## src/rtl/or_and_reg.sv

```systemverilog
// OR-AND gating cell: combinational e = (a | b) & c, plus a registered,
// valid-qualified copy and a saturating count of captured samples with any bit set.
module or_and_reg #(
    parameter int WIDTH = 1,
    parameter int CNT_W = 16
) (
    input  logic             clk,
    input  logic             rst_n,
    input  logic [WIDTH-1:0] a,
    input  logic [WIDTH-1:0] b,
    input  logic [WIDTH-1:0] c,
    input  logic             in_valid,
    input  logic             clr_cnt,
    output logic [WIDTH-1:0] e,
    output logic [WIDTH-1:0] e_q,
    output logic             out_valid,
    output logic [CNT_W-1:0] hit_cnt
);

    logic hit;

    assign e   = (a | b) & c;
    assign hit = in_valid && (|e) && (hit_cnt != '1);

    always_ff @(posedge clk or negedge rst_n) begin
        if (!rst_n) begin
            e_q       <= '0;
            out_valid <= 1'b0;
            hit_cnt   <= '0;
        end else begin
            out_valid <= in_valid;
            if (in_valid) begin
                e_q <= e;
            end
            // clear takes precedence over a hit on the same edge
            if (clr_cnt) begin
                hit_cnt <= '0;
            end else if (hit) begin
                hit_cnt <= hit_cnt + CNT_W'(1);
            end
        end
    end

endmodule

```

## config.mk

```make
export PLATFORM = ihp-sg13g2
export DESIGN_NAME = or_and_reg
export DESIGN_NICKNAME = d
export VERILOG_FILES = /design/src/rtl/or_and_reg.sv
export SDC_FILE = /design/constraint.sdc
export NUM_CORES = 1
export LEC_CHECK = 0
export ABC_AREA = 0
export BUFFER_PORTS_ARGS = -buffer_cell sg13g2_buf_1
export CAP_MARGIN = 15
export CORE_MARGIN = 20
export CORE_UTILIZATION = 35
export CTS_CLUSTER_SIZE = 8
export DETAILED_ROUTE_END_ITERATION = 10
export HOLD_SLACK_MARGIN = 0.12
export PLACE_DENSITY = 0.62
export SYNTH_ARGS = -nofsm -noshare
export SYNTH_HDL_FRONTEND = slang
export SYNTH_SLANG_ARGS = --single-unit
```

## constraint.sdc

```tcl
create_clock -name clk -period 1.4 [get_ports clk]
set_input_delay 0.07 -clock clk [delete_from_list [all_inputs] [get_ports clk]]
set_output_delay 0.07 -clock clk [all_outputs]
set_load 0.01 [all_outputs]
```

After elaboration in Yosys (flattened, before gate mapping)
Cells that the tools add are included.
- bits in registers: 18
- latch bits: 0
- RAM bits: 0
- bits in read-only memories: 0
- bits of input ports: 7
- logic and storage cells: 12
- memories kept: 0
- $add $sub $neg: 1
- multiply operators: 0
- divide/modulo/power cells: 0
- $lt $le $gt $ge: 0
- equal/unequal tests: 1
- shifts and indexed selects: 0
- multiplexer cells: 2
- bitwise operators: 2
- reduce and logical (&&, ||, !) cells: 3
- operators with widths (cell ; count):
    2-to-1 mux 16 bit ; 2
    adder 16 x 1 -> 16 bit, second input constant ; 1
    inequality test 16 bit, second input constant ; 1
    logical AND 1 bit ; 2
    nonzero test 2 bit ; 1
    bitwise AND 1 bit ; 1
    bitwise OR 1 bit ; 1

Depth between registers and ports, before layout
Gate-level depths: netlist of the first run.
- depth in word-level cells: 6
- depth in mapped cells: 4

Worst setup path after synthesis of the first run
Ideal clock, no wire load.
- path type: register to register
- start: reg hit_cnt[6]
- end: reg hit_cnt[12]
- setup time: 0.122 ns
- arrival time: 0.983 ns
- data required time: 1.278 ns
- slack: 0.296 ns
- stages on the path, launching flop included: 5
- buffers on the path: 0
- period minus slack after synthesis: 1.104 ns
- cells stage by stage: dfrbpq_1 -> nand4_1 -> nor3_2 -> and4_1 -> mux2_1
- longest elaborated chain between the ends: 3
- RTL lines (item ; RTL line ; source):
    start: declaration ; 17 ; output logic [CNT_W-1:0] hit_cnt
    start signal: assignment ; 39 ; hit_cnt <= hit_cnt + CNT_W'(1);
    adder 16 x 1 -> 16 bit / inequality test 16 bit (equally long branches) ; 39, 23 ;
    2-to-1 mux 16 bit / logical AND 1 bit (equally long branches) ; 38, 23 ;
    2-to-1 mux 16 bit / nonzero test 2 bit (equally long branches) ; -- ;
Parallel ways exist; a longest one is shown, timed or not. The select of a mux whose other input is x is not followed.
A chain may end at the register's enable or synchronous reset.

Final worst setup path of the first run
- start: reg hit_cnt[5]
- end: reg hit_cnt[12]
Same word-level chain as after synthesis.

==> results of run 1 <==
-- timing repair --
action                    CTS  global route
hold endpoints to repair    5             0
setup buffers               0             0
hold buffers                3             0
-- sequential cells by signal, summed over array words and instances (netlist names) --
register / count
out_valid: 1
hit_cnt: 16
e_q: 1
-- metal layers --
| metal | vias up | track usage, % |
|---|---|---|
| Metal1 | 447 | - |
| Metal2 | 386 | 11.1 |
| Metal3 | 2 | 6.56 |
| Metal4 | 0 | 0 |
| Metal5 | - | 0 |
-- kinds of logic (layout without fill, tap and decap cells) --
kind of cell    count (synthesis)  count (layout)  share of synthesized area, %
simple gates                   49              49                          28.5
compound gates                 18              18                          10.5
flops                          18              18                          51.9
buf+inv                        11              48                          3.74
mux                             5               5                          5.34
-- power breakdown --
part | total (mW) | internal [mW] | switching [mW]
sequential | 0.698 | 0.696 | 0.00218
clock | 0.198 | 0.0754 | 0.122
combinational | 0.0404 | 0.0146 | 0.0258
-- layout by cell type, fill, tap and decap left out, types with 2 or more instances in the layout --
master         Yosys  routed
a21oi_1            9       9
a221oi_1           2       2
and2_1             5       5
buf_1              2      29
buf_2              0       5
dfrbpq_1          18      18
dlygate4sd3_1      0       3
inv_1              9      11
mux2_1             5       5
nand2_1            5       5
nand3_1            4       4
nand4_1            4       4
nor2_1            10      10
nor2b_1            4       4
nor3_1             7       7
nor3_2             2       2
nor4_2             2       2
o21ai_1            6       6
-- critical path, cell delays in order, from the launching register on --
cell	delay, ns
dfrbpq_1	0.24
nand4_1	0.23
nor3_2	0.24
and4_1	0.23
mux2_1	0.16
-- worst min-delay path by stage --
stage                                      to  cells past startpoint  slack [ns]      from
after global placement    out_valid$_DFF_PN0_                      1        0.16  in_valid
after floorplan           out_valid$_DFF_PN0_                      0        0.10  in_valid
after detailed placement  out_valid$_DFF_PN0_                      1        0.17  in_valid
after global routing          e_q$_DFFE_PN0P_                      4        0.29         c
after CTS                     e_q$_DFFE_PN0P_                      4        0.27         c
final                         e_q$_DFFE_PN0P_                      4        0.28         c
-- final cells by class --
class / count / area, µm²
clock buffer: 5 / 45.4
clock inverter: 2 / 10.9
fill: 279 / 2440
inverter: 9 / 49.0
multi-input combinational: 72 / 753
sequential: 18 / 882
timing repair buffer: 32 / 259
-- through the flow --
step	instance area, µm²	total power, mW
2_1_floorplan	1700	0.726
3_3_place_gp	1890	0.745
3_5_place_dp	1890	0.746
4_1_cts	2000	0.940
5_1_grt	2000	0.966
6_report	2000	0.937
==> run metrics, run 1 <==
Max clock buf depth=2; headroom to the max-slew limit=85.9%; sequential fraction of the synthesis area=51.9%; initial antenna violation count=0; Antenna Nets Post-Route=0; element type at the critical path start=register; Total Neg Setup Slack=0 ns; vias in the first global route=880; Layout Cells excl Fill=138; Pleak=157 nW; Synth top area share=51.9%; root buf cell=buf_2; # placed instances=128; largest net degree at the start of global routing=9; DRT Pass-1 Iters=4; WP data required=1.50 ns; HPWL Detailed=2.62 mm; setup violators final=0; Die Area=12000 µm²; vias after detailed routing=835; Metal2 wire length=1.90 mm; total core area=4440 µm²; Post-Synthesis Cells=101; CTS tree=built; Critical Path End=hit_cnt[12]$_DFFE_PN0P_; via/cell ratio=6.05; leading area contributor after synthesis=dfrbpq_1; syn_nets=108; drt wl/cell=24.7 µm; final hold vios=0; DR WL Metal3=1.50 mm; antenna cells=0; synth warn=1; Sink Count=18; Worst-Skew Late Latency=0.20 ns; cells on worst reg2reg path=4; Worst Tran Pin Value=0.354 ns; All-Layer GR Usage=4.27%; part of the cycle the worst path needs=86.3%; # port buffers=25; final cell utilization of the core=45.0%; Ports=26; critical path class=reg2reg; Max Cap Violations=0; Die W=110 µm; DR iter-0 viols=54; r2r endpoint=hit_cnt[12]$_DFFE_PN0P_; row cnt=17; peak supply drop=1.58 mV; syn_area_per_cell=16.8 µm²; Max Fanout on Critical Path=7; critical path arrival=1.30 ns; synthesis-stage register bit count=18; Setup crit start=hit_cnt[5]$_DFFE_PN0P_; Metal4 Wirelength=2 µm; clk slew on worst S/H paths=0.07 ns; Synth Flop Type=dfrbpq_1; Hold Path Class=in2reg; Resized cells post-CTS=0; Final WS setup=0.192 ns; most frequent cell after synthesis=dfrbpq_1; share of cells above drive strength 1=6.52%; fmax=0.828 GHz; CTS Buf Count=5; Pwr per Cell Area=468 nW/µm²; Synth area leaders=dfrbpq_1 (52%), mux2_1 (5.3%), a21oi_1 (4.8%), nor2_1 (4.3%), nor3_1 (3.7%); first-pass GRT wire length=5.59 mm; initial core utilization=38.2%; die height=110 µm; Final min period=1.21 ns; worst r2r src=hit_cnt[5]$_DFFE_PN0P_; area of the mapped netlist=1700 µm²; Routed WL=3.40 mm; Reg2Reg Setup Slack=0.19 ns; Fin Hold WS=0.284 ns; Final Wtd Congestion=0.486; Layout area overhead=17.7%; Critical Path End Type=register; Highest Signal Layer=Metal4; Nets=145; unrepaired setup endpoints after global routing=false; Post-synth top cells=dfrbpq_1 (18), nor2_1 (10), a21oi_1 (9), inv_1 (9), nor3_1 (7); drc violations=0; grt total ovfl=0; pre-CTS setup slack=0.198 ns; status=complete, no violations; post-synth cell types=23; Final Slew Violations=0; Tapcell Cnt=0; Setup Skew=0.0100 ns; max-fanout violation count=0; CTS HTree Levels=2
Note: power is estimated with default switching activity, not from simulation.
==> inputs of run 2 (changes only) <==
--- a/config.mk
+++ b/config.mk
@@ -13,7 +13,7 @@
 export CTS_CLUSTER_SIZE = 8
 export DETAILED_ROUTE_END_ITERATION = 10
 export HOLD_SLACK_MARGIN = 0.12
-export PLACE_DENSITY = 0.62
+export PLACE_DENSITY_LB_ADDON = 0.08
 export SYNTH_ARGS = -nofsm -noshare
 export SYNTH_HDL_FRONTEND = slang
 export SYNTH_SLANG_ARGS = --single-unit
==> constraint.sdc (replaced) <==
create_clock -name clk -period 1.3 [get_ports clk]
set_input_delay 0.065 -clock clk [delete_from_list [all_inputs] [get_ports clk]]
set_output_delay 0.065 -clock clk [all_outputs]
set_load 0.01 [all_outputs]
==> run metrics, run 2 (synthesis gave the netlist of run 1 again) <==
CTS Buf Count=5 (unchanged); fmax=0.865 GHz; part of the cycle the worst path needs=88.9%; # port buffers=25 (unchanged); critical path arrival=1.25 ns (-0.05 ns); Top Family by Delay on Critical Path=buffers and inverters; Total Neg Setup Slack=0 ns (unchanged); Nets=148 (+2.1%); critical path class=in2reg; commonest cells after routing, fill and taps aside=buf_1 (31), dfrbpq_1 (18), inv_1 (11); Resized cells post-CTS=0 (unchanged); Worst-Skew Late Latency=0.20 ns (about the same); DRT Pass-1 Iters=4 (unchanged); Final WS setup=0.144 ns (-0.0473 ns); share of cells above drive strength 1=7.09% (+0.57 points); Largest regs=hit_cnt x16, e_q x1, out_valid x1; CTS tree=built; HPWL Detailed=2.64 mm (+0.87%); final hold vios=0 (unchanged); clk slew on worst S/H paths=0.06 ns (about the same); unrepaired setup endpoints after global routing=false; Worst path slowest cell=dlygate4sd3_1; Ports=26 (unchanged); status=complete, no violations; pre-CTS setup slack=0.0942 ns (-0.104 ns); Filler Cells Inserted=276 (-1.1%); Pwr per Cell Area=496 nW/µm² (+5.8%); Final Wtd Congestion=0.491 (+1.0%); Layout Cells excl Fill=141 (+2.2%); drt wl/cell=23.6 µm (-4.1%); Sink Count=18 (unchanged); vias in the first global route=848 (-3.6%); Hold Path Class=in2reg; WP data required=1.39 ns (-0.11 ns); antenna cells=0 (unchanged); Design Area, Final=2030 µm² (+1.5%); DR iter-0 viols=40 (-26%); setup violators final=0 (unchanged); Reg with most FFs=hit_cnt; Final Slew Violations=0 (unchanged); vias after detailed routing=835 (unchanged); element type at the critical path start=input pin; first-pass GRT wire length=5.30 mm (-5.2%); placed cell area=1910 µm² (+0.77%); Die Area=12000 µm² (unchanged); CP cell instances=dlygate4sd3_1 -> buf_1 -> inv_1 -> nor3_2 -> and4_1 -> mux2_1; Worst Tran Pin Value=0.379 ns (+0.0244 ns); total core area=4440 µm² (unchanged); Antenna Nets Post-Route=0 (unchanged); Metal2 wire length=1.83 mm (-4.0%); DR WL Metal3=1.47 mm (-1.8%); die height=110 µm (unchanged); root buf cell=buf_2; peak supply drop=1.88 mV (+19%); initial core utilization=38.2% (unchanged); Die W=110 µm (unchanged); largest net degree at the start of global routing=9 (unchanged); Pleak=156 nW (-0.68%); Layout area overhead=19.4%; worst path bufs/invs=3 (+3); CTS HTree Levels=2 (unchanged); max-fanout violation count=0 (unchanged); All-Layer GR Usage=4.12% (-0.15 points); grt total ovfl=0 (unchanged); Routed WL=3.33 mm (-2.0%); CP max stage delay=0.34 ns (+0.10 ns); Metal4 Wirelength=36 µm (+1700%); Critical Path End Type=register; # placed instances=130 (+1.6%); initial antenna violation count=0 (unchanged); via/cell ratio=5.92 (-2.1%); Max Fanout on Critical Path=8 (+1); Final min period=1.16 ns; max reg flops=16 (unchanged); Max clock buf depth=2 (unchanged); final cell utilization of the core=45.7% (+0.65 points); headroom to the max-slew limit=84.9% (-0.97 points); drc violations=0 (unchanged); Max Cap Violations=0 (unchanged); commonest non-fill, non-tap cell in the layout=buf_1; Tapcell Cnt=0 (unchanged); Setup Skew=0.00829 ns (-0.00173 ns); row cnt=17 (unchanged)
==> run 2: per-stage QoR <==
stage,hold WS [ns],power [mW]
after floorplan,0.0972,0.782
after global placement,0.159,0.803
after detailed placement,0.161,0.804
after CTS,0.274,1.01
after global routing,0.299,1.04
final,0.283,1.01
==> run 2: final cells by class <==
cell class                 instances  area (µm²)  share of cell area, %
clock buffer                       5        45.4                   2.24
clock inverter                     2        10.9                  0.537
inverter                           9        49.0                   2.42
multi-input combinational         72         753                   37.1
sequential                        18         882                   43.5
timing repair buffer              35         288                   14.2
==> run 2: worst register-to-register path: stages (launching register included) <==
cell and delay [ns]:
dfrbpq_1 0.22, nand3_1 0.19, or4_1 0.26, nor3_1 0.16
mux2_1 0.19
==> run 2: report_power, final <==
group	total (mW)	internal, mW	switching, mW
clock network	0.211	0.0811	0.129
logic	0.0427	0.0157	0.0270
registers	0.752	0.750	0.00217
==> run 2: routing by layer <==
layer / part of all wire [%] / vias to the layer above / global-route usage, %
Metal1: - / 451 / -
Metal2: 55 / 372 / 10.8
Metal3: 44 / 12 / 6.26
Metal4: 1.1 / 0 / 0
Metal5: 0 / - / 0
==> run 2: path summary, 6_finish.rpt <==
| kind | cells past startpoint | end | from | slack (ns) |
|---|---|---|---|---|
| max | 6 | hit_cnt[12]$_DFFE_PN0P_ | in_valid | 0.14 |
| min | 4 | e_q$_DFFE_PN0P_ | c | 0.28 |
| max reg2reg | 4 | hit_cnt[8]$_DFFE_PN0P_ | hit_cnt[3]$_DFFE_PN0P_ | 0.15 |
| min reg2reg | 1 | e_q$_DFFE_PN0P_ | e_q$_DFFE_PN0P_ | 0.32 |
| max in group asynchronous | 3 | hit_cnt[8]$_DFFE_PN0P_ | rst_n | 0.55 |
| min in group asynchronous | 2 | hit_cnt[13]$_DFFE_PN0P_ | rst_n | 0.44 |
==> run 2: repair_timing <==
action | in CTS | in global routing
endpoints found under the hold margin | 5 | 0
hold buffers | 3 | 0
setup buffers | 0 | 1
setup endpoints to repair | 0 | 2
==> inputs of run 3 (changes only) <==
--- a/config.mk
+++ b/config.mk
@@ -8,10 +8,10 @@
 export ABC_AREA = 0
 export BUFFER_PORTS_ARGS = -buffer_cell sg13g2_buf_1
 export CAP_MARGIN = 15
-export CORE_MARGIN = 20
-export CORE_UTILIZATION = 35
+export CORE_AREA = 20 20 83 86
 export CTS_CLUSTER_SIZE = 8
 export DETAILED_ROUTE_END_ITERATION = 10
+export DIE_AREA = 0 0 103 106
 export HOLD_SLACK_MARGIN = 0.12
 export PLACE_DENSITY_LB_ADDON = 0.08
 export SYNTH_ARGS = -nofsm -noshare
==> run metrics, run 3 (synthesis gave the netlist of run 1 again) <==
fmax=0.841 GHz (-2.8%); final hold vios=0 (unchanged); Ports=26 (unchanged); Antenna Nets Post-Route=0 (unchanged); headroom to the max-slew limit=84.6% (-0.25 points); Worst-Skew Late Latency=0.19 ns (about the same); drt wl/cell=23.6 µm (-0.22%); Total Neg Setup Slack=0 ns (unchanged); worst path bufs/invs=0 (-3); cells on worst reg2reg path=4 (unchanged); Worst path slowest cell=nand4_1; min-delay src=c; CP cell instances=nand4_1 -> nor3_2 -> and4_1 -> mux2_1; setup violators final=0 (unchanged); antenna cells=0 (unchanged); Die W=103 µm (-6.1%); part of the cycle the worst path needs=91.5% (+2.6 points); combinational power share=4.3% (about the same); P_int=0.847 mW (about the same); vias in the first global route=825 (-2.7%); status=complete, no violations; row cnt=16 (-1); final cell utilization of the core=53.4% (+7.7 points); via/cell ratio=6.10 (+3.0%); Resized cells post-CTS=0 (unchanged); largest net degree at the start of global routing=9 (unchanged); grt total ovfl=0 (unchanged); worst r2r src=hit_cnt[6]$_DFFE_PN0P_; element type at the critical path start=register; root buf cell=buf_2; vias after detailed routing=854 (+2.3%); Layout area overhead=18.6%; share of cells above drive strength 1=6.43% (-0.66 points); Final Wtd Congestion=0.489 (-0.47%); Sink Count=18 (unchanged); Clock power frac=20.2% (-0.7 points); Switching Fraction=15.0% (-0.73 points); peak supply drop=2.61 mV (+38%); total core area=3770 µm² (-15%); commonest non-fill, non-tap cell in the layout=buf_1; Max Cap Violations=0 (unchanged); Max Fanout on Critical Path=6 (-2); Nets=147 (-0.68%); unrepaired setup endpoints after global routing=false; HPWL Detailed=2.58 mm (-2.3%); CP max stage delay=0.24 ns (-0.10 ns); Final min period=1.19 ns (+0.0338 ns); # port buffers=25 (unchanged); first-pass GRT wire length=5.25 mm (-0.96%); Final Slew Violations=0 (unchanged); Top Family by Delay on Critical Path=simple AND/OR/NAND/NOR gates; Largest regs=hit_cnt x16, e_q x1, out_valid x1; clk slew on worst S/H paths=0.06 ns (about the same); max-fanout violation count=0 (unchanged); NetSw=0.150 mW (-5.4%); placed cell area=1910 µm² (unchanged); Reg with most FFs=hit_cnt; CTS Buf Count=5 (unchanged); Max clock buf depth=2 (unchanged); Critical Path End Type=register; critical path arrival=1.28 ns (+0.03 ns); CTS tree=built; Power Total=0.997 mW (-0.80%); Worst Tran Pin Value=0.385 ns (+0.00617 ns); Pwr per Cell Area=495 nW/µm² (about the same); Design Area, Final=2010 µm² (-0.72%); max reg flops=16 (unchanged); Hold Crit Depth=4 (unchanged); Die Area=10900 µm² (-9.2%); Hold Path Class=in2reg; initial antenna violation count=0 (unchanged); commonest cells after routing, fill and taps aside=buf_1 (31), dfrbpq_1 (18), inv_1 (11); Tapcell Cnt=0 (unchanged); die height=106 µm (-3.3%); All-Layer GR Usage=4.58% (+0.46 points); CTS HTree Levels=2 (unchanged); Setup Skew=0.00836 ns (+0.0000628 ns); DRT Pass-1 Iters=4 (unchanged); CP Depth=4 (-2); Routed WL=3.30 mm (-0.93%); Setup crit start=hit_cnt[6]$_DFFE_PN0P_; critical path class=reg2reg; initial core utilization=45.0% (+6.8 points); WP data required=1.39 ns (about the same); Sequential Power Share=75.5% (+0.7 points); drc violations=0 (unchanged); Pleak=111 nW (-29%); DR iter-0 viols=39 (-2.5%)
-- run 3: cell types whose count changed in the layout (fill, tap and decap cells not counted) --
cell / before / now
buf_4: 1 / 0
-- run 3: per-stage QoR --
stage	setup slack, ns	hold WS, ns	instances
2_1_floorplan	0.196	0.0972	101
3_3_place_gp	0.148	0.161	130
3_5_place_dp	0.104	0.160	130
4_1_cts	0.0988	0.275	140
5_1_grt	0.000188	0.312	140
6_report	0.111	0.287	140
-- run 3: repair_timing --
item / in CTS / in global routing
hold buffers: 3 / 0
setup endpoints to repair: 0 / 1
hold endpoints to repair: 4 / 0
setup buffers: 0 / 0
-- run 3: power groups by stage --
| stage | combinational (mW) | clock [mW] | sequential [mW] |
|---|---|---|---|
| 6_report | 0.0429 | 0.202 | 0.753 |
| 5_1_grt | 0.0488 | 0.233 | 0.751 |
| 4_1_cts | 0.0442 | 0.212 | 0.752 |
| 3_5_place_dp | 0.0382 | 0 | 0.765 |
| 3_3_place_gp | 0.0377 | 0 | 0.765 |
| 2_1_floorplan | 0.0146 | 0 | 0.767 |
-- run 3: routing by layer --
layer | track usage, % | wire length (µm) | share of wire [%] | vias up
Metal3 | 7.18 | 1500 | 45 | 19
Metal2 | 11.8 | 1730 | 52 | 385
Metal5 | 0 | 0 | 0 | -
Metal1 | - | - | - | 450
Metal4 | 0 | 73 | 2.2 | 0
-- run 3: final timing paths --
kind                                            to  slack (ns)
max                        hit_cnt[12]$_DFFE_PN0P_        0.11
min                                e_q$_DFFE_PN0P_        0.29
max reg2reg                hit_cnt[12]$_DFFE_PN0P_        0.11
min reg2reg                 hit_cnt[4]$_DFFE_PN0P_        0.32
max in group asynchronous   hit_cnt[6]$_DFFE_PN0P_        0.53
min in group asynchronous  hit_cnt[13]$_DFFE_PN0P_        0.45
-- run 3: cell type report --
class,instances,area [µm²]
Inverter,9,49.0
Fill cell,236,1760
Sequential cell,18,882
Clock inverter,2,10.9
Clock buffer,5,45.4
Timing Repair Buffer,34,274
Multi-Input combinational cell,72,753
-- run 3: worst register-to-register path, stage delays in order, from the launching register on --
cell and delay (ns):
dfrbpq_1 0.23, nand4_1 0.24, nor3_2 0.23, and4_1 0.23, mux2_1 0.16
